This run uses the IHP SG13G2 PDK with a modified .lib file. The gates' delay, capacitance and power values were changed, so the results differ from those of the original IHP SG13G2. The other PDK files (.lef, .gds, wire RC) are unchanged.

$ cat src/rtl/pipe_hazard_ctrl_if.sv
// Pipeline <-> hazard controller signal bundle: busy indications, decode/execute
// hazard info and redirect requests in; per-stage hold/bubble controls and PC redirect out.
interface pipe_hazard_ctrl_if #(
    parameter int CNT_W = 32,
    parameter int PC_W  = 64
);
    logic             if_busy;
    logic             mem_busy;
    logic             id_valid;
    logic [4:0]       id_rs1;
    logic [4:0]       id_rs2;
    logic             id_use_rs1;
    logic             id_use_rs2;
    logic             ex_valid;
    logic             ex_is_load;
    logic [4:0]       ex_dst;
    logic             ex_redirect;
    logic [PC_W-1:0]  ex_target;

    logic             stall_f;
    logic             stall_d;
    logic             stall_e;
    logic             stall_m;
    logic             flush_d;
    logic             flush_e;
    logic             flush_w;
    logic             pc_redirect;
    logic [PC_W-1:0]  pc_target;
    logic             busy_wait;
    logic [CNT_W-1:0] perf_stall_cnt;
    logic [CNT_W-1:0] perf_redir_cnt;

    // Pipeline side
    modport master (
        output if_busy, mem_busy, id_valid, id_rs1, id_rs2, id_use_rs1, id_use_rs2,
               ex_valid, ex_is_load, ex_dst, ex_redirect, ex_target,
        input  stall_f, stall_d, stall_e, stall_m, flush_d, flush_e, flush_w,
               pc_redirect, pc_target, busy_wait, perf_stall_cnt, perf_redir_cnt
    );

    // Hazard controller side
    modport slave (
        input  if_busy, mem_busy, id_valid, id_rs1, id_rs2, id_use_rs1, id_use_rs2,
               ex_valid, ex_is_load, ex_dst, ex_redirect, ex_target,
        output stall_f, stall_d, stall_e, stall_m, flush_d, flush_e, flush_w,
               pc_redirect, pc_target, busy_wait, perf_stall_cnt, perf_redir_cnt
    );
endinterface

$ cat src/rtl/pipe_hazard_ctrl.sv
// Stall/flush sequencer for the 5-stage pipeline; controls are combinational (0 cycles) from state+inputs.
// Memory busy freezes the whole pipe; a redirect arriving during an outstanding fetch is deferred until it returns.
module pipe_hazard_ctrl #(
    parameter int CNT_W = 32,
    parameter int PC_W  = 64
) (
    input  logic             clk,
    input  logic             reset,
    pipe_hazard_ctrl_if.slave bus
);
    typedef enum logic [0:0] {RUN, WAIT_FETCH} state_t;

    state_t           state;
    state_t           state_nxt;
    logic [PC_W-1:0]  pend_pc;
    logic [PC_W-1:0]  pend_nxt;
    logic [CNT_W-1:0] stall_cnt;
    logic [CNT_W-1:0] redir_cnt;
    logic             redir_inc;
    logic             load_use;

    logic             stall_f;
    logic             stall_d;
    logic             stall_e;
    logic             stall_m;
    logic             flush_d;
    logic             flush_e;
    logic             flush_w;
    logic             pc_redirect;
    logic [PC_W-1:0]  pc_target;

    // A load writing x0 produces nothing to wait for.
    assign load_use = bus.ex_valid && bus.ex_is_load && (bus.ex_dst != 5'd0) && bus.id_valid &&
                      ((bus.id_use_rs1 && (bus.id_rs1 == bus.ex_dst)) ||
                       (bus.id_use_rs2 && (bus.id_rs2 == bus.ex_dst)));

    always_comb begin
        stall_f     = 1'b0;
        stall_d     = 1'b0;
        stall_e     = 1'b0;
        stall_m     = 1'b0;
        flush_d     = 1'b0;
        flush_e     = 1'b0;
        flush_w     = 1'b0;
        pc_redirect = 1'b0;
        pc_target   = '0;
        redir_inc   = 1'b0;
        state_nxt   = state;
        pend_nxt    = pend_pc;

        if (reset) begin
            state_nxt = RUN;
        end else if (bus.mem_busy) begin
            stall_f = 1'b1;
            stall_d = 1'b1;
            stall_e = 1'b1;
            stall_m = 1'b1;
            flush_w = 1'b1;
        end else if (state == RUN) begin
            if (bus.ex_redirect) begin
                flush_d   = 1'b1;
                flush_e   = 1'b1;
                redir_inc = 1'b1;
                if (bus.if_busy) begin
                    // Wrong-path fetch still in flight: park the target until it returns.
                    stall_f   = 1'b1;
                    pend_nxt  = bus.ex_target;
                    state_nxt = WAIT_FETCH;
                end else begin
                    pc_redirect = 1'b1;
                    pc_target   = bus.ex_target;
                end
            end else if (load_use) begin
                stall_f = 1'b1;
                stall_d = 1'b1;
                flush_e = 1'b1;
            end else if (bus.if_busy) begin
                stall_f = 1'b1;
                flush_d = 1'b1;
            end
        end else begin
            flush_d = 1'b1;
            if (bus.if_busy) begin
                stall_f = 1'b1;
                if (bus.ex_redirect) begin
                    pend_nxt  = bus.ex_target;
                    redir_inc = 1'b1;
                end
            end else begin
                pc_redirect = 1'b1;
                pc_target   = pend_pc;
                state_nxt   = RUN;
            end
        end
    end

    always_ff @(posedge clk or posedge reset) begin
        if (reset) begin
            state     <= RUN;
            pend_pc   <= '0;
            stall_cnt <= '0;
            redir_cnt <= '0;
        end else begin
            state     <= state_nxt;
            pend_pc   <= pend_nxt;
            stall_cnt <= stall_cnt + {{(CNT_W-1){1'b0}}, stall_f};
            redir_cnt <= redir_cnt + {{(CNT_W-1){1'b0}}, redir_inc};
        end
    end

    assign bus.stall_f        = stall_f;
    assign bus.stall_d        = stall_d;
    assign bus.stall_e        = stall_e;
    assign bus.stall_m        = stall_m;
    assign bus.flush_d        = flush_d;
    assign bus.flush_e        = flush_e;
    assign bus.flush_w        = flush_w;
    assign bus.pc_redirect    = pc_redirect;
    assign bus.pc_target      = pc_target;
    assign bus.busy_wait      = !reset && (state == WAIT_FETCH);
    assign bus.perf_stall_cnt = reset ? '0 : stall_cnt;
    assign bus.perf_redir_cnt = reset ? '0 : redir_cnt;
endmodule

$ cat src/flat_wrapper.sv
// flat-port wrapper written by rule: the top's interface ports become plain ports
module pipe_hazard_ctrl_flat 
#(
    parameter int CNT_W = 32,
    parameter int PC_W  = 64
)
  (clk, reset, bus_if_busy, bus_mem_busy, bus_id_valid, bus_id_rs1, bus_id_rs2, bus_id_use_rs1, bus_id_use_rs2, bus_ex_valid, bus_ex_is_load, bus_ex_dst, bus_ex_redirect, bus_ex_target, bus_stall_f, bus_stall_d, bus_stall_e, bus_stall_m, bus_flush_d, bus_flush_e, bus_flush_w, bus_pc_redirect, bus_pc_target, bus_busy_wait, bus_perf_stall_cnt, bus_perf_redir_cnt);
  pipe_hazard_ctrl_if #(.CNT_W(CNT_W), .PC_W(PC_W)) bus_i ();
  input  logic clk;
  input  logic reset;
  input wire logic [$bits(bus_i.if_busy)-1:0] bus_if_busy;
  input wire logic [$bits(bus_i.mem_busy)-1:0] bus_mem_busy;
  input wire logic [$bits(bus_i.id_valid)-1:0] bus_id_valid;
  input wire logic [$bits(bus_i.id_rs1)-1:0] bus_id_rs1;
  input wire logic [$bits(bus_i.id_rs2)-1:0] bus_id_rs2;
  input wire logic [$bits(bus_i.id_use_rs1)-1:0] bus_id_use_rs1;
  input wire logic [$bits(bus_i.id_use_rs2)-1:0] bus_id_use_rs2;
  input wire logic [$bits(bus_i.ex_valid)-1:0] bus_ex_valid;
  input wire logic [$bits(bus_i.ex_is_load)-1:0] bus_ex_is_load;
  input wire logic [$bits(bus_i.ex_dst)-1:0] bus_ex_dst;
  input wire logic [$bits(bus_i.ex_redirect)-1:0] bus_ex_redirect;
  input wire logic [$bits(bus_i.ex_target)-1:0] bus_ex_target;
  output wire logic [$bits(bus_i.stall_f)-1:0] bus_stall_f;
  output wire logic [$bits(bus_i.stall_d)-1:0] bus_stall_d;
  output wire logic [$bits(bus_i.stall_e)-1:0] bus_stall_e;
  output wire logic [$bits(bus_i.stall_m)-1:0] bus_stall_m;
  output wire logic [$bits(bus_i.flush_d)-1:0] bus_flush_d;
  output wire logic [$bits(bus_i.flush_e)-1:0] bus_flush_e;
  output wire logic [$bits(bus_i.flush_w)-1:0] bus_flush_w;
  output wire logic [$bits(bus_i.pc_redirect)-1:0] bus_pc_redirect;
  output wire logic [$bits(bus_i.pc_target)-1:0] bus_pc_target;
  output wire logic [$bits(bus_i.busy_wait)-1:0] bus_busy_wait;
  output wire logic [$bits(bus_i.perf_stall_cnt)-1:0] bus_perf_stall_cnt;
  output wire logic [$bits(bus_i.perf_redir_cnt)-1:0] bus_perf_redir_cnt;
  assign bus_i.if_busy = bus_if_busy;
  assign bus_i.mem_busy = bus_mem_busy;
  assign bus_i.id_valid = bus_id_valid;
  assign bus_i.id_rs1 = bus_id_rs1;
  assign bus_i.id_rs2 = bus_id_rs2;
  assign bus_i.id_use_rs1 = bus_id_use_rs1;
  assign bus_i.id_use_rs2 = bus_id_use_rs2;
  assign bus_i.ex_valid = bus_ex_valid;
  assign bus_i.ex_is_load = bus_ex_is_load;
  assign bus_i.ex_dst = bus_ex_dst;
  assign bus_i.ex_redirect = bus_ex_redirect;
  assign bus_i.ex_target = bus_ex_target;
  assign bus_stall_f = bus_i.stall_f;
  assign bus_stall_d = bus_i.stall_d;
  assign bus_stall_e = bus_i.stall_e;
  assign bus_stall_m = bus_i.stall_m;
  assign bus_flush_d = bus_i.flush_d;
  assign bus_flush_e = bus_i.flush_e;
  assign bus_flush_w = bus_i.flush_w;
  assign bus_pc_redirect = bus_i.pc_redirect;
  assign bus_pc_target = bus_i.pc_target;
  assign bus_busy_wait = bus_i.busy_wait;
  assign bus_perf_stall_cnt = bus_i.perf_stall_cnt;
  assign bus_perf_redir_cnt = bus_i.perf_redir_cnt;
  pipe_hazard_ctrl #(.CNT_W(CNT_W), .PC_W(PC_W)) u_core (.clk(clk), .reset(reset), .bus(bus_i));
endmodule
$ cat config.mk
export PLATFORM = ihp-sg13g2
export DESIGN_NAME = pipe_hazard_ctrl_flat
export DESIGN_NICKNAME = d
export VERILOG_FILES = /design/src/rtl/pipe_hazard_ctrl_if.sv /design/src/rtl/pipe_hazard_ctrl.sv /design/src/flat_wrapper.sv
export SDC_FILE = /design/constraint.sdc
export NUM_CORES = 1
export LEC_CHECK = 0
export BUFFER_PORTS_ARGS = -buffer_cell sg13g2_buf_2
export CELL_PAD_IN_SITES_DETAIL_PLACEMENT = 1
export CELL_PAD_IN_SITES_GLOBAL_PLACEMENT = 1
export CORE_MARGIN = 20
export CORE_UTILIZATION = 45
export CTS_BUF_LIST = sg13g2_buf_8
export DETAILED_ROUTE_END_ITERATION = 16
export LIB_FILES = /design/modified/sg13g2_stdcell_typ_1p20V_25C.lib
export PLACE_DENSITY = 0.85
export SETUP_SLACK_MARGIN = 0.2
export SLEW_MARGIN = 20
export SYNTH_ARGS = -nofsm -noshare
export SYNTH_HDL_FRONTEND = slang
export SYNTH_SLANG_ARGS = --single-unit
$ cat constraint.sdc
create_clock -name clk -period 17.2 [get_ports clk]
set_clock_uncertainty 0.15 [all_clocks]
set_input_delay 2.58 -clock clk [delete_from_list [all_inputs] [get_ports clk]]
set_output_delay 2.58 -clock clk [all_outputs]
set_load 0.02 [all_outputs]
$ cat ihp-sg13g2_excerpts/config.mk
# From ihp-sg13g2/config.mk (excerpt)
# The design's config.mk overrides what is set with ?=.
export DONT_USE_CELLS += \
sg13g2_lgcp_1 \
sg13g2_sighold \
sg13g2_slgcp_1 \
sg13g2_dfrbp_2
export CORE_MARGIN ?= 17.5
export PLACE_DENSITY ?= 0.65
export MIN_ROUTING_LAYER    ?= Metal2
export MAX_ROUTING_LAYER    ?= Metal5
$ cat ihp-sg13g2_excerpts/tech.lef
# From ihp-sg13g2/lef/sg13g2_tech.lef (excerpt)
LAYER Metal1
  TYPE ROUTING ;
  DIRECTION HORIZONTAL ;
  PITCH 0.42 ;
  WIDTH 0.16 ;
END Metal1
LAYER Metal2
  TYPE ROUTING ;
  DIRECTION VERTICAL ;
  PITCH 0.48 ;
  WIDTH 0.20 ;
END Metal2
LAYER Metal3
  TYPE ROUTING ;
  DIRECTION HORIZONTAL ;
  PITCH 0.42 ;
  WIDTH 0.20 ;
END Metal3
LAYER Metal4
  TYPE ROUTING ;
  DIRECTION VERTICAL ;
  PITCH 0.48 ;
  WIDTH 0.20 ;
END Metal4
LAYER Metal5
  TYPE ROUTING ;
  DIRECTION HORIZONTAL ;
  PITCH 0.42 ;
  WIDTH 0.20 ;
END Metal5
# From ihp-sg13g2/lef/sg13g2_stdcell.lef (excerpt)
SITE CoreSite
  CLASS CORE ;
  SIZE 0.48 BY 3.78 ;
END CoreSite
$ cat ihp-sg13g2_excerpts/setRC.tcl
# From ihp-sg13g2/setRC.tcl (excerpt)
# kohm/um and pF/um, for estimates until the routed wires are extracted.
set_layer_rc -layer Metal2 -resistance 2.53519E-03 -capacitance 1.69121E-04
set_layer_rc -layer Metal3 -resistance 1.54329E-03 -capacitance 1.82832E-04
set_layer_rc -layer Metal4 -resistance 6.31424E-04 -capacitance 1.66454E-04
set_layer_rc -layer Metal5 -resistance 6.84051E-04 -capacitance 8.57431E-05
set_wire_rc -signal -resistance 2.07259E-03 -capacitance 1.73072E-04
set_wire_rc -clock -resistance 2.48603E-03 -capacitance 1.44812E-04
$ cat ihp-sg13g2_excerpts/modified/cells.lib
/* modified .lib (not the original values) */
/* Excerpt of the modified library that the flow read. Cells: for some kinds of gate, the type with
   the most total area after synthesis of run 1. Some cells of the worst setup path after synthesis
   of run 1 are included. Some of that path's arcs have their delay table, with only the index
   points near the path's slews and loads. Further tables are examples, with their first few index
   points only. Other cells, attributes and tables are omitted. */
/* /design/modified/sg13g2_stdcell_typ_1p20V_25C.lib (modified) */
library (sg13g2_stdcell_typ_1p20V_25C) {
  delay_model : table_lookup;
  capacitive_load_unit (1,pf);
  leakage_power_unit : "1pW";
  time_unit : "1ns";
  voltage_unit : "1V";
  nom_voltage : 1.2;
  power_lut_template (POWER_7x7ds1) {
    variable_1 : input_transition_time;
    variable_2 : total_output_net_capacitance;
  }
  lu_table_template (TIMING_DELAY_7x7ds1) {
    variable_1 : input_net_transition;
    variable_2 : total_output_net_capacitance;
  }
  power_lut_template (passive_POWER_7x1ds1) {
    variable_1 : input_transition_time;
  }
  cell (sg13g2_a22oi_1) {
    area : 10.8486;
    cell_leakage_power : 94.4282;
    pin (Y) {
      direction : "output";
      function : "!((A1*A2)+(B1*B2))";
      timing () {
        related_pin : "A1";
        timing_sense : negative_unate;
        timing_type : combinational;
        cell_rise (TIMING_DELAY_7x7ds1) {
          index_1 ("0.0186, 0.0966");
          index_2 ("0.001, 0.0234, 0.039");
          values ( \
            "0.102202, 0.350689, 0.52115", \
            "0.155033, 0.413638, 0.584804" \
          );
        }
      }
    }
    pin (A1) {
      direction : "input";
      capacitance : 0.0030105;
    }
    pin (A2) {
      direction : "input";
      capacitance : 0.00300282;
    }
    pin (B1) {
      direction : "input";
      capacitance : 0.00294673;
    }
    pin (B2) {
      direction : "input";
      capacitance : 0.00292493;
    }
  }
  cell (sg13g2_and2_1) {
    area : 9.072;
    cell_leakage_power : 90.8226;
    pin (X) {
      direction : "output";
      function : "(A*B)";
      timing () {
        related_pin : "A";
        timing_sense : positive_unate;
        timing_type : combinational;
        cell_rise (TIMING_DELAY_7x7ds1) {
          index_1 ("0.0186, 0.0966");
          index_2 ("0.001, 0.0234, 0.039");
          values ( \
            "0.0749162, 0.152643, 0.202027", \
            "0.111291, 0.190117, 0.239415" \
          );
        }
      }
    }
    pin (A) {
      direction : "input";
      capacitance : 0.00279682;
    }
    pin (B) {
      direction : "input";
      capacitance : 0.00278973;
    }
  }
  cell (sg13g2_buf_1) {
    area : 7.2576;
    cell_leakage_power : 55.1585;
    pin (X) {
      direction : "output";
      function : "A";
      timing () {
        related_pin : "A";
        timing_sense : positive_unate;
        timing_type : combinational;
        cell_fall (TIMING_DELAY_7x7ds1) {
          index_1 ("0.0186, 0.0966, 0.174, 0.3294, 0.6408, 1.263");
          index_2 ("0.001, 0.0234, 0.039");
          values ( \
            "0.0653459, 0.133785, 0.17704", \
            "0.105997, 0.176249, 0.219585", \
            "0.130722, 0.202695, 0.246167", \
            "0.164579, 0.24129, 0.284644", \
            "0.209151, 0.294217, 0.337615", \
            "0.263258, 0.363205, 0.408179" \
          );
        }
      }
    }
    pin (A) {
      direction : "input";
      capacitance : 0.00251236;
    }
  }
  cell (sg13g2_dfrbpq_1) {
    area : 48.9888;
    cell_leakage_power : 280.784;
    pin (Q) {
      direction : "output";
      function : "IQ";
      timing () {
        related_pin : "CLK";
        timing_sense : non_unate;
        timing_type : rising_edge;
        cell_rise (TIMING_DELAY_7x7ds1) {
          index_1 ("0.0186, 0.0966, 0.174");
          index_2 ("0.001, 0.0234");
          values ( \
            "0.187574, 0.265867", \
            "0.23266, 0.311642", \
            "0.263462, 0.3423" \
          );
        }
      }
    }
    pin (CLK) {
      direction : "input";
      capacitance : 0.00271429;
      internal_power () {
        rise_power (passive_POWER_7x1ds1) {
          index_1 ("0.0186, 0.0966");
          values ( \
            "0.0082851, 0.00799537" \
          );
        }
      }
    }
    pin (D) {
      direction : "input";
      capacitance : 0.00139123;
    }
    pin (RESET_B) {
      direction : "input";
      capacitance : 0.00498493;
    }
    ff (IQ,IQN) {
      clear : "RESET_B'";
      clocked_on : "CLK";
      next_state : "D";
    }
  }
  cell (sg13g2_inv_1) {
    area : 5.4432;
    cell_leakage_power : 37.8019;
    pin (Y) {
      direction : "output";
      function : "!(A)";
      timing () {
        related_pin : "A";
        timing_sense : negative_unate;
        timing_type : combinational;
        cell_rise (TIMING_DELAY_7x7ds1) {
          index_1 ("0.0186, 0.0966, 0.174");
          index_2 ("0.108, 0.18, 0.3");
          values ( \
            "0.618676, 1.00526, 1.64801", \
            "0.705089, 1.09328, 1.73477", \
            "0.787359, 1.17354, 1.81704" \
          );
        }
      }
    }
    pin (A) {
      direction : "input";
      capacitance : 0.00240866;
    }
  }
  cell (sg13g2_mux2_1) {
    area : 18.144;
    cell_leakage_power : 135.486;
    pin (X) {
      direction : "output";
      function : "(!S*A0)+(S*A1)";
      timing () {
        related_pin : "A0";
        timing_sense : positive_unate;
        timing_type : combinational;
        cell_rise (TIMING_DELAY_7x7ds1) {
          index_1 ("0.0186, 0.0966");
          index_2 ("0.001, 0.0234");
          values ( \
            "0.10809, 0.204709", \
            "0.156678, 0.253753" \
          );
        }
      }
      internal_power () {
        related_pin : "S";
        rise_power (POWER_7x7ds1) {
          index_1 ("0.0186, 0.0966");
          index_2 ("0.001, 0.0234");
          values ( \
            "0.008986, 0.0093628", \
            "0.00889558, 0.00925326" \
          );
        }
      }
    }
    pin (A0) {
      direction : "input";
      capacitance : 0.00258591;
    }
    pin (A1) {
      direction : "input";
      capacitance : 0.00268269;
    }
    pin (S) {
      direction : "input";
      capacitance : 0.00469679;
    }
  }
  cell (sg13g2_nand2_1) {
    area : 7.2576;
    pin (Y) {
      direction : "output";
      function : "!(A*B)";
      timing () {
        related_pin : "A";
        timing_sense : negative_unate;
        timing_type : combinational;
        cell_fall (TIMING_DELAY_7x7ds1) {
          index_1 ("1.263, 2.5074");
          index_2 ("0.001, 0.0234");
          values ( \
            "0.241542, 0.774617", \
            "0.323769, 1.04337" \
          );
        }
      }
    }
    pin (A) {
      direction : "input";
      capacitance : 0.00242418;
    }
    pin (B) {
      direction : "input";
      capacitance : 0.00250162;
    }
  }
  cell (sg13g2_nand4_1) {
    area : 10.8864;
    cell_leakage_power : 70.5103;
    pin (Y) {
      direction : "output";
      function : "!(A*B*C*D)";
    }
    pin (A) {
      direction : "input";
      capacitance : 0.00241167;
    }
    pin (B) {
      direction : "input";
      capacitance : 0.00252869;
    }
    pin (C) {
      direction : "input";
      capacitance : 0.00254442;
    }
    pin (D) {
      direction : "input";
      capacitance : 0.00251945;
    }
  }
  cell (sg13g2_nor2_1) {
    area : 7.2576;
    cell_leakage_power : 48.0956;
    pin (Y) {
      direction : "output";
      function : "!(A+B)";
      timing () {
        related_pin : "A";
        timing_sense : negative_unate;
        timing_type : combinational;
        cell_rise (TIMING_DELAY_7x7ds1) {
          index_1 ("0.0966, 0.174");
          index_2 ("0.001, 0.0234");
          values ( \
            "0.0780766, 0.242808", \
            "0.0933769, 0.275123" \
          );
        }
      }
    }
    pin (A) {
      direction : "input";
      capacitance : 0.00343597;
    }
    pin (B) {
      direction : "input";
      capacitance : 0.00329854;
    }
  }
  cell (sg13g2_o21ai_1) {
    area : 9.072;
    cell_leakage_power : 88.648;
    pin (Y) {
      direction : "output";
      function : "!((A1+A2)*B1)";
      timing () {
        related_pin : "A1";
        timing_sense : negative_unate;
        timing_type : combinational;
        cell_rise (TIMING_DELAY_7x7ds1) {
          index_1 ("0.0186, 0.0966");
          index_2 ("0.001, 0.0234, 0.039");
          values ( \
            "0.120315, 0.402529, 0.595771", \
            "0.171627, 0.460858, 0.65461" \
          );
        }
      }
    }
    pin (A1) {
      direction : "input";
      capacitance : 0.00286582;
    }
    pin (A2) {
      direction : "input";
      capacitance : 0.00283951;
    }
    pin (B1) {
      direction : "input";
      capacitance : 0.00272819;
    }
  }
  cell (sg13g2_or4_1) {
    area : 14.5152;
    cell_leakage_power : 86.8763;
    pin (X) {
      direction : "output";
      function : "(A+B+C+D)";
      timing () {
        related_pin : "A";
        timing_sense : positive_unate;
        timing_type : combinational;
        cell_rise (TIMING_DELAY_7x7ds1) {
          index_1 ("0.0186, 0.0966, 0.174");
          index_2 ("0.001, 0.0234");
          values ( \
            "0.086464, 0.175604", \
            "0.141606, 0.230551", \
            "0.179711, 0.270236" \
          );
        }
      }
    }
    pin (A) {
      direction : "input";
      capacitance : 0.00292427;
    }
    pin (B) {
      direction : "input";
      capacitance : 0.00282178;
    }
    pin (C) {
      direction : "input";
      capacitance : 0.00278476;
    }
    pin (D) {
      direction : "input";
      capacitance : 0.00269199;
    }
  }
  cell (sg13g2_xnor2_1) {
    area : 14.5152;
    cell_leakage_power : 142.18;
    pin (Y) {
      direction : "output";
      function : "!(A^B)";
      timing () {
        related_pin : "A";
        timing_sense : non_unate;
        timing_type : combinational;
        cell_rise (TIMING_DELAY_7x7ds1) {
          index_1 ("0.0186, 0.0966");
          index_2 ("0.001, 0.0234");
          values ( \
            "0.0674512, 0.231155", \
            "0.101603, 0.271043" \
          );
        }
      }
      internal_power () {
        related_pin : "B";
        rise_power (POWER_7x7ds1) {
          index_1 ("0.0186, 0.0966, 0.174");
          index_2 ("0.001, 0.0234, 0.039");
          values ( \
            "0.00628418, 0.00625806, 0.00611549", \
            "0.0060178, 0.00614234, 0.00611208", \
            "0.00602221, 0.00615336, 0.00610992" \
          );
        }
      }
    }
    pin (A) {
      direction : "input";
      capacitance : 0.00562179;
    }
    pin (B) {
      direction : "input";
      capacitance : 0.00508831;
    }
  }
}
(results with the modified .lib)
Word level (Yosys, flattened, before mapping)
Cells that the tools add are included.
- bitwise logic cells: 2
- eq/ne operators: 3
- add/subtract/negate cells: 2
- muxes and demuxes: 49
- reduce and logical (&&, ||, !) cells: 11
- operators by type and width (kind ; number):
    two-way mux 64 bit ; 11
    adder 32 x 1 -> 32 bit ; 2
    two-way mux 32 bit ; 2
    two-way mux 1 bit ; 36
    == test 5 bit ; 2
    logical AND 1 bit ; 7
    nonzero test 5 bit ; 1
    AND reduction 4 bit ; 1
    inequality test 2 bit (second input constant) ; 1
    NOT 1 bit ; 2
    logical NOT 1 bit ; 1
    logical OR 1 bit ; 1
- output and inout bits: 137
- input bits: 89
- word-level logic and storage cells: 71
- flip-flop bits (word level): 129

Longest topological paths before layout
Gate-level depths: netlist of run 1.
- word-level depth: 10
- gate-level depth with buffers: 9
- depth with buffers taken out: 6

Least setup slack after synthesis of run 1
OpenSTA, ideal clock, no wires.
- kind: input to output
- start point: input port reset
- end point: output port bus_pc_target[33]
- setup slack: 6.808 ns
- cell stages on the path: 7
- path buffers: 4
- data required time: 14.470 ns
- arrival: 7.662 ns
- cell sequence: buf_4 -> inv_1 -> nand2_1 -> buf_1 -> buf_1 -> buf_1 -> nor2_1
- cells in the longest elaborated chain, start to end: 1
- ends and longest elaborated chain (what ; line ; text):
    from (decl) ; flat_wrapper.sv:10 ; input logic reset;
    two-way mux 64 bit ; pipe_hazard_ctrl.sv:51 ; if (reset) begin
    to (decl) ; flat_wrapper.sv:31 ; output wire logic [$bits(bus_i.pc_target)-1:0] bus_pc_target;
No other way between the ends.

Worst setup path in the final report of run 1
- start point: input port bus_ex_redirect
- end point: output port bus_pc_target[9]
- cells in the longest elaborated chain, start to end: 4
- ends and longest elaborated chain (what ; line ; text):
    from (decl) ; flat_wrapper.sv:21 ; input wire logic [$bits(bus_i.ex_redirect)-1:0] bus_ex_redirect;
    two-way mux 64 bit ; pipe_hazard_ctrl.sv:60 ; if (bus.ex_redirect) begin
    two-way mux 64 bit ; pipe_hazard_ctrl.sv:59 ; end else if (state == RUN) begin
    two-way mux 64 bit ; pipe_hazard_ctrl.sv:53 ; end else if (bus.mem_busy) begin
    two-way mux 64 bit ; pipe_hazard_ctrl.sv:51 ;
No other way between the ends.

Use of the excerpt's cells after synthesis of run 1
- cells by type (library cell ; number ; area of all instances (um^2)):
    dfrbpq_1 ; 129 ; 6319.6
    mux2_1 ; 64 ; 1161.2
    xnor2_1 ; 57 ; 827.4
    a22oi_1 ; 65 ; 705.2
    nor2_1 ; 86 ; 624.2
    buf_1 ; 45 ; 326.6
    nand4_1 ; 21 ; 228.6
    and2_1 ; 16 ; 145.2
    nand2_1 ; 20 ; 145.2
    inv_1 ; 12 ; 65.3
    o21ai_1 ; 3 ; 27.2
    or4_1 ; 1 ; 14.5
    other types (15) ; 138 ; 1444.3
    total ; 657 ; 12034.3

Worst setup path after synthesis of run 1, arc by arc
OpenSTA, ideal clock, no wires.
- kind: input to output
- input arrival: 2.5800 ns
- arc by arc (library cell ; timing arc ; edge in and out ; slew at the input (ns) ; fanout ; output load (pF) ; arc delay (ns)):
    buf_4 ; A -> X ; fall -> fall ; 0.0000 ; 7 ; 0.0223 ; 0.0846
    inv_1 ; A -> Y ; fall -> rise ; 0.0389 ; 131 ; 0.6496 ; 3.5420
    nand2_1 ; A -> Y ; rise -> fall ; 5.0728 ; 1 ; 0.0025 ; 0.5662
    buf_1 ; A -> X ; fall -> fall ; 0.7290 ; 4 ; 0.0099 ; 0.2515
    buf_1 ; A -> X ; fall -> fall ; 0.0738 ; 10 ; 0.0309 ; 0.1846
    buf_1 ; A -> X ; fall -> fall ; 0.1270 ; 10 ; 0.0347 ; 0.2180
    nor2_1 ; A -> Y ; fall -> rise ; 0.1416 ; 1 ; 0.0200 ; 0.2351
- arrival: 7.6621 ns
- data required time: 14.4700 ns
- setup slack: 6.8079 ns

(results with the modified .lib)
==> impl_metrics.ini, run 1 <==
[critical_path]
crit_chain = buf_2, inv_1, nor3_1, buf_1, buf_1, buf_1, buf_1, buf_1, a22oi_1, nor2_1, buf_2
path_class = primary input to output pin
worstPathRequired_ns = 14.47
end_kind = output pin
worstPathMaxFanout = 8
reg2reg_from = u_core.state
crit_slowest_cell = nor3_1
r2r_cells = 6
cp_slowest_stage_delay_ns = 0.45
worstPathArrival_ns = 5.11
timing.rr.end = u_core.redir_cnt[31]
worst_path_most_repeated_cell = buf_1
r2r_setup_slack_ns = 14.39
start_kind = primary input

[pwr]
p_total_mw = 0.813
pwr_density_cell_nw_per_um2 = 52.9
vdd_drop_max_v = 0.000639
p_leak_nw = 504

[place]
dpl.cell_count = 902
place_congestion = 0.579
port_buffers = 225
dpl-instance-area_sq_um = 14200
hpwlAfterDp_um = 24800

[synth]
ys_seq_elements = 129
synth_seq_area_share_pct = 52.5
synth_ff_type = dfrbpq_1
yosys.area.top_type = dfrbpq_1
synthXorXnorAreaFrac_pct = 8.93
yosysMostFrequentCell = dfrbpq_1
synthSimpleGateAreaFrac_pct = 18.7
syn_nets = 746
yosys_warnings = 1
synthTopCellsByCount = dfrbpq_1, nor2_1, a22oi_1, mux2_1, nor2b_1
synth_area_sq_um = 12000
ys_types = 27
synth_top_cell_area_share_pct = 52.5
synth_compound_area_share_pct = 6.39
synth_cells = 657
synth_comb_area_leader = simple AND/OR/NAND/NOR gates
synth_mux_area_share_pct = 9.65
avgSynthCellArea_sq_um = 18.3
synthTopCellsByArea = dfrbpq_1, mux2_1, xnor2_1

[floorplan]
fp.dieArea_sq_um = 41400
die_x_um = 204
fp-row-count = 42
start_util_pct = 46.5
die_h_um = 204
io_pins = 226
core_area_sq_um = 25900
tap_cells = 0

[clocking]
cts_setup_buffers = 0
cts_tree = done
clk_pin_slew_worst_paths_ns = 0.03
cts_inserted_buffers = 49
cts.repair.resized = 0
cts_max_path_buffers = 3
hold_buffers = 0
clock-sinks = 129
cts_root_buf = buf_8
htree_levels = 5
worstSkewPairLatency_ns = 0.40

[global_route]
antenna_found_initial = 0
grt_use_total_pct = 9.75
grt_first_pass_wirelength_um = 47100
grt_max_degree = 17
grt_overflow_total = 0
grt_pass1_vias = 6392

[route]
drtIter0Drc = 250
num_vias = 5928
drc = 0
finalWirelength_um = 31000
avgRoutedWirePerCell_um = 32.5
first_pass_iters = 4
postRouteAntennaNets = 0
routed_via_density = 6.23

[worst_hold_path]
holdPathStages = 1
hold_class = register to register
hold_start = u_core.redir_cnt[31]
min_delay_worst_endpoint = u_core.redir_cnt[31]

[cells_and_area]
syn2layout_area_growth_pct = 27.6
finalNonFillerCells = 952
final_cell_area_sq_um = 15400
num-nets-final = 1042
antenna_cells = 0
num-fill-cells = 1675
drive_gt1_share_pct = 29.3

[timing]
slew_violations = 0
min_period_ns = 7.84
rsz0062_at_grt = no
tns_ns = 0
tightest_slew_ns = 0.807
finalSetupViolations = 0
slew_headroom_pct = 67.8
max_freq_mhz = 128
fin_hold_ws_ns = 0.196
drv_fanout = 1
final_hold_viol_count = 0
period_share_pct = 45.6

[flow_run]
cap_violations = 0

[outcome]
violations = max-fanout violations
outcome = finished with violations
where the power goes:
part	switching, mW	internal [mW]	total, mW
Clock	0.102	0.256	0.357
Sequential	0.0213	0.346	0.368
Combinational	0.0430	0.0450	0.0881
Total	0.166	0.647	0.813
sequential cells by signal (all words and copies together), names as in the netlist:
| signal | count |
|---|---|
| u_core.state | 1 |
| u_core.redir_cnt | 32 |
| u_core.stall_cnt | 32 |
| u_core.pend_pc | 64 |
per-stage QoR:
step,worst slack (ns),utilization (%)
4_1_cts,9.38,59.3
5_1_grt,9.09,59.3
3_5_place_dp,9.38,54.8
3_3_place_gp,9.63,54.8
6_report,9.36,59.3
2_1_floorplan,6.81,-
how the worst max path moves through the flow:
stage	start	endpoint	slack [ns]	cells after the start
after detailed placement	bus_ex_redirect	bus_pc_target[12]	9.38	11
after CTS	bus_ex_redirect	bus_pc_target[12]	9.38	11
final	bus_ex_redirect	bus_pc_target[9]	9.36	11
after global placement	bus_ex_redirect	bus_pc_target[5]	9.63	11
after global routing	bus_ex_redirect	bus_pc_target[12]	9.09	11
after floorplan	reset	bus_pc_target[33]	6.81	7
worst max-delay path: cells and delay by family:
family	cells	cell delay, ns
and+or+nand+nor	2	0.60
buffers and inverters	8	1.70
AOI/OAI and AO/OA	1	0.21
layout make-up:
cell class              instances  area [sq um]  share of cell area [%]
multi-input cells             465          5260                    34.2
clock buffers                  49          1160                    7.52
flip-flops and latches        129          6320                    41.1
clock inverters                 1          5.44                  0.0354
inverters                      12          65.3                   0.425
repair buffers                296          2560                    16.6
layer usage:
layer	vias to the layer above	GRT usage [%]	wire, um
Metal3	100	15.1	13400
Metal5	-	0	103
Metal4	4	0	372
Metal1	2956	-	-
Metal2	2868	25.1	17200
layout by cell type (no fill, tap or decap), types with 4 or more instances in the layout:
master / instances
buf_8: 49
nor3_1: 10
nor2b_1: 59
inv_1: 13
xnor2_1: 57
buf_1: 71
nand3_1: 20
a21oi_1: 4
mux2_1: 64
buf_2: 225
a22oi_1: 65
and4_1: 7
dfrbpq_1: 129
nand2_1: 20
nor2_1: 86
nand4_1: 21
xor2_1: 17
and2_1: 16
logic make-up after synthesis:
kind of cell    count (synthesis)
compound gates                 72
simple gates                  255
buf+inv                        63
mux                            64
flops                         129
xor+xnor                       74
Power figures use the tool's default switching activity.
==> run 2, diff against run 1 <==
--- a/config.mk
+++ b/config.mk
@@ -9,11 +9,11 @@
 export CELL_PAD_IN_SITES_DETAIL_PLACEMENT = 1
 export CELL_PAD_IN_SITES_GLOBAL_PLACEMENT = 1
 export CORE_MARGIN = 20
-export CORE_UTILIZATION = 45
+export CORE_UTILIZATION = 42
 export CTS_BUF_LIST = sg13g2_buf_8
 export DETAILED_ROUTE_END_ITERATION = 16
 export LIB_FILES = /design/modified/sg13g2_stdcell_typ_1p20V_25C.lib
-export PLACE_DENSITY = 0.85
+export PLACE_DENSITY = 0.8
 export SETUP_SLACK_MARGIN = 0.2
 export SLEW_MARGIN = 20
 export SYNTH_ARGS = -nofsm -noshare
==> constraint.sdc (replaced) <==
create_clock -name clk -period 7.9 [get_ports clk]
set_clock_uncertainty 0.15 [all_clocks]
set_input_delay 1.185 -clock clk [delete_from_list [all_inputs] [get_ports clk]]
set_output_delay 1.185 -clock clk [all_outputs]
set_load 0.02 [all_outputs]
(results with the modified .lib)
==> impl_metrics.ini, run 2 (synthesized netlist as in run 1, its figures left out) <==
[outcome]
outcome = finished with violations
violations = max-fanout violations

[critical_path]
worstPathRequired_ns = 6.57
cp_num_buf_inv = 8
worst_path_most_repeated_cell = buf_1
critPathTopFamily = buffers and inverters
crit_chain = buf_2, inv_1, nor3_1, buf_1, buf_1, buf_1, buf_1, buf_1, a22oi_1, nor2_1, buf_2
end_kind = output pin
cp-endpoint = bus_pc_target[6]
worstPathMaxFanout = 8
r2r_setup_slack_ns = 5.12
worstPathArrival_ns = 3.50
crit_slowest_cell = nor3_1
start_kind = primary input
worstSetupStartpoint = bus_ex_redirect
reg2reg_from = u_core.state
cp_slowest_stage_delay_ns = 0.41
timing.rr.end = u_core.redir_cnt[31]
r2r_cells = 6
cp_num_cells = 11
path_class = primary input to output pin

[clocking]
hold_buffers = 0
htree_levels = 5
cts_tree = done
cts_setup_buffers = 0
cts_inserted_buffers = 49
clock-sinks = 129
worstSkewPairLatency_ns = 0.40
cts_root_buf = buf_8
cts.repair.resized = 0
cts_max_path_buffers = 3
clk_pin_slew_worst_paths_ns = 0.03

[pwr]
p_leak_nw = 624
vdd_drop_max_v = 0.00101
pwr_density_cell_nw_per_um2 = 114

[place]
hpwlAfterDp_um = 23600
place_congestion = 0.606
port_buffers = 225

[cells_and_area]
num-fill-cells = 1859
top_register = u_core.pend_pc
multi_input_area_sq_um = 5260
drive_gt1_share_pct = 29.2
largest_reg_flops = 64
final_common_cell = buf_2
seq_area_sq_um = 6320
antenna_cells = 0
reg_top3 = u_core.pend_pc x64, u_core.redir_cnt x32, u_core.stall_cnt x32
num-nets-final = 1046
syn2layout_area_growth_pct = 27.9
final_cell_mix = buf_2, dfrbpq_1, nor2_1

[timing]
fin_hold_ws_ns = 0.198
max_freq_mhz = 207
min_period_ns = 4.84
slew_headroom_pct = 68.4
slew_violations = 0
rsz0062_at_grt = no
finalSetupViolations = 0
drv_fanout = 1
tightest_slew_ns = 0.793
tns_ns = 0
final_hold_viol_count = 0
period_share_pct = 61.2

[floorplan]
core_area_sq_um = 28100
die_x_um = 209
fp.dieArea_sq_um = 43800
start_util_pct = 42.8
tap_cells = 0
fp-row-count = 44
die_h_um = 209
io_pins = 226

[route]
first_pass_iters = 4
drc = 0
routed_via_density = 5.97
postRouteAntennaNets = 0
drtIter0Drc = 259
finalWirelength_um = 29900
num_vias = 5708
avgRoutedWirePerCell_um = 31.2

[global_route]
grt_max_degree = 17
grt_pass1_vias = 6379
grt_first_pass_wirelength_um = 45400
antenna_found_initial = 0
grt_overflow_total = 0
grt_use_total_pct = 9.03

[worst_hold_path]
hold_class = register to register

[flow_run]
cap_violations = 0
## run 2: worst min path at each step
stage                    startpoint                   end  slack [ns]  cells past startpoint
2_1_floorplan  u_core.redir_cnt[31]  u_core.redir_cnt[31]        0.17                      1
3_3_place_gp   u_core.redir_cnt[31]  u_core.redir_cnt[31]        0.19                      1
6_report       u_core.redir_cnt[31]  u_core.redir_cnt[31]        0.20                      1
5_1_grt        u_core.redir_cnt[31]  u_core.redir_cnt[31]        0.21                      1
3_5_place_dp   u_core.redir_cnt[31]  u_core.redir_cnt[31]        0.20                      1
4_1_cts        u_core.redir_cnt[31]  u_core.redir_cnt[31]        0.20                      1
## run 2: per-layer routing
metal	wire, um	GRT usage (%)	vias to the layer above
Metal5	0	0	-
Metal4	478	0	0
Metal3	14000	15.2	60
Metal2	15400	21.6	2687
Metal1	-	-	2961
## run 2: area by class of cell
type                    instances  area share [%]
flip-flops and latches        129            41.1
multi-input cells             465            34.2
repair buffers                300            16.8
clock buffers                  49            7.51
inverters                      12           0.424
clock inverters                 1          0.0354
## run 2: stage by stage
stage                     util [%]  instances  power, mW  cell area (sq um)  worst slack, ns
after floorplan                  -        657      0.916              12000            0.298
after global placement        50.6        906      0.982              14200             3.15
after detailed placement      50.6        906      0.988              14200             3.08
after CTS                     54.8        956       1.77              15400             3.06
after global routing          54.8        956       1.83              15400             2.81
final                         54.8        956       1.76              15400             3.06
## run 2: where the power goes
group,internal (mW),switching (mW)
clock,0.557,0.221
sequential,0.754,0.0409
combinational,0.0983,0.0896
==> run 3, diff against run 2 <==
--- a/config.mk
+++ b/config.mk
@@ -9,11 +9,11 @@
 export CELL_PAD_IN_SITES_DETAIL_PLACEMENT = 1
 export CELL_PAD_IN_SITES_GLOBAL_PLACEMENT = 1
 export CORE_MARGIN = 20
-export CORE_UTILIZATION = 42
+export CORE_UTILIZATION = 38
 export CTS_BUF_LIST = sg13g2_buf_8
 export DETAILED_ROUTE_END_ITERATION = 16
 export LIB_FILES = /design/modified/sg13g2_stdcell_typ_1p20V_25C.lib
-export PLACE_DENSITY = 0.8
+export PLACE_DENSITY = 0.76
 export SETUP_SLACK_MARGIN = 0.2
 export SLEW_MARGIN = 20
 export SYNTH_ARGS = -nofsm -noshare
==> constraint.sdc (replaced) <==
create_clock -name clk -period 4 [get_ports clk]
set_clock_uncertainty 0.15 [all_clocks]
set_input_delay 0.6 -clock clk [delete_from_list [all_inputs] [get_ports clk]]
set_output_delay 0.6 -clock clk [all_outputs]
set_load 0.02 [all_outputs]
(results with the modified .lib)
==> impl_metrics.ini, run 3 (synthesized netlist as in run 1, its figures left out) <==
[outcome]
outcome = finished with violations
violations = max-fanout violations

[cells_and_area]
final_cell_mix = buf_2, dfrbpq_1, nor2_1
num-nets-final = 1049
reg_top3 = u_core.pend_pc x64, u_core.redir_cnt x32, u_core.stall_cnt x32
top_register = u_core.pend_pc
largest_reg_flops = 64
final_common_cell = buf_2
drive_gt1_share_pct = 29.5
num-fill-cells = 2077
antenna_cells = 0
final_cell_area_sq_um = 15500
syn2layout_area_growth_pct = 28.4

[timing]
setup_slack_ns = 0.822
rsz0062_at_grt = no
max_freq_mhz = 315
fin_hold_ws_ns = 0.196
slew_violations = 0
min_period_ns = 3.18
slew_headroom_pct = 75.4
tightest_slew_ns = 0.617
drv_fanout = 1
tns_ns = 0
finalSetupViolations = 0
period_share_pct = 79.4
final_hold_viol_count = 0

[pwr]
power_switching_mw = 0.685
power.share.switching_pct = 19.7
seq_power_share_pct = 45.2
clkPwrFrac_pct = 44.0
internal_power_mw = 2.78
vdd_drop_max_v = 0.00293
p_total_mw = 3.47
p_comb_share_pct = 10.7
p_leak_nw = 766
pwr_density_cell_nw_per_um2 = 225

[clocking]
clock-sinks = 129
hold_buffers = 0
htree_levels = 5
clk_pin_slew_worst_paths_ns = 0.03
cts_inserted_buffers = 49
cts_root_buf = buf_8
worstSkewPairLatency_ns = 0.40
cts_setup_buffers = 0
cts_max_path_buffers = 3
cts_tree = done
cts.repair.resized = 0

[route]
metal2_length_um = 15000
avgRoutedWirePerCell_um = 30.8
routed_via_density = 5.95
first_pass_iters = 4
finalWirelength_um = 29600
wl_metal4_um = 373
wl_metal3_um = 14200
postRouteAntennaNets = 0
num_vias = 5709
drtIter0Drc = 214
drc = 0
highest_layer = Metal5

[global_route]
grt_max_degree = 17
grt_pass1_vias = 6301
grt_overflow_total = 0
grt_first_pass_wirelength_um = 44900
grt_use_total_pct = 8.22
antenna_found_initial = 0

[place]
port_buffers = 225
dpl-instance-area_sq_um = 14300
place_congestion = 0.588
hpwlAfterDp_um = 23900
dp_slack_ns = 0.781

[critical_path]
timing.rr.end = u_core.redir_cnt[31]
start_kind = primary input
worstPathRequired_ns = 3.25
worstPathMaxFanout = 8
end_kind = output pin
worstPathArrival_ns = 2.43
reg2reg_from = u_core.state
r2r_cells = 7
r2r_setup_slack_ns = 1.49
path_class = primary input to output pin

[floorplan]
start_util_pct = 39.0
fp.dieArea_sq_um = 47500
core_area_sq_um = 30900
io_pins = 226
tap_cells = 0
die_h_um = 218
die_x_um = 218
fp-row-count = 46

[worst_hold_path]
holdPathStages = 1
hold_start = u_core.redir_cnt[31]
hold_class = register to register
min_delay_worst_endpoint = u_core.redir_cnt[31]

[flow_run]
cap_violations = 0
==> run 3: changes by cell type in the layout (fill, tap and decap cells not counted) <==
| cell | change |
|---|---|
| buf_2 | +1 |
| inv_4 | +1 |
| inv_1 | -1 |
| buf_8 | +2 |
==> run 3: worst max path at each step <==
stage / from / endpoint / slack, ns / cells after the start
after floorplan: reset / bus_pc_target[33] / 0.53 / 7
after global placement: reset / bus_stall_f / 0.81 / 7
after detailed placement: bus_ex_dst[4] / bus_stall_f / 0.78 / 7
after CTS: bus_ex_dst[4] / bus_stall_f / 0.80 / 7
after global routing: bus_ex_redirect / bus_pc_target[11] / 0.59 / 9
final: bus_ex_dst[4] / bus_stall_f / 0.82 / 7
==> run 3: area by class of cell <==
| cell class | instances | area (sq um) | share of cell area, % |
|---|---|---|---|
| Clock buffer | 49 | 1160 | 7.48 |
| Clock inverter | 1 | 5.44 | 0.0352 |
| Inverter | 12 | 70.8 | 0.458 |
| Multi-Input combinational cell | 465 | 5260 | 34.0 |
| Sequential cell | 129 | 6320 | 40.9 |
| Timing Repair Buffer | 303 | 2640 | 17.1 |
==> run 3: metrics by stage <==
stage          cells  util (%)
5_1_grt          959      50.0
4_1_cts          959      50.0
3_3_place_gp     909      46.3
3_5_place_dp     909      46.3
6_report         959      50.0
2_1_floorplan    657         -
==> run 3: power by group through the flow <==
stage | combinational [mW] | sequential, mW | clock (mW)
floorplan | 0.238 | 1.56 | 0
global placement | 0.369 | 1.58 | 0
detailed placement | 0.374 | 1.58 | 0
CTS | 0.379 | 1.57 | 1.54
global route | 0.409 | 1.58 | 1.61
finish | 0.372 | 1.57 | 1.53
==> run 3: layer usage <==
layer / vias up / global-route usage [%]
Metal5: - / 0
Metal3: 60 / 13.9
Metal2: 2672 / 19.3
Metal1: 2975 / -
Metal4: 2 / 0.157
==> run 3: worst max-delay path, cell delays in order <==
cell     delay (ns)
buf_2          0.12
xor2_1         0.15
nor4_1         0.22
a22oi_1        0.29
o21ai_1        0.57
buf_2          0.31
buf_2          0.17
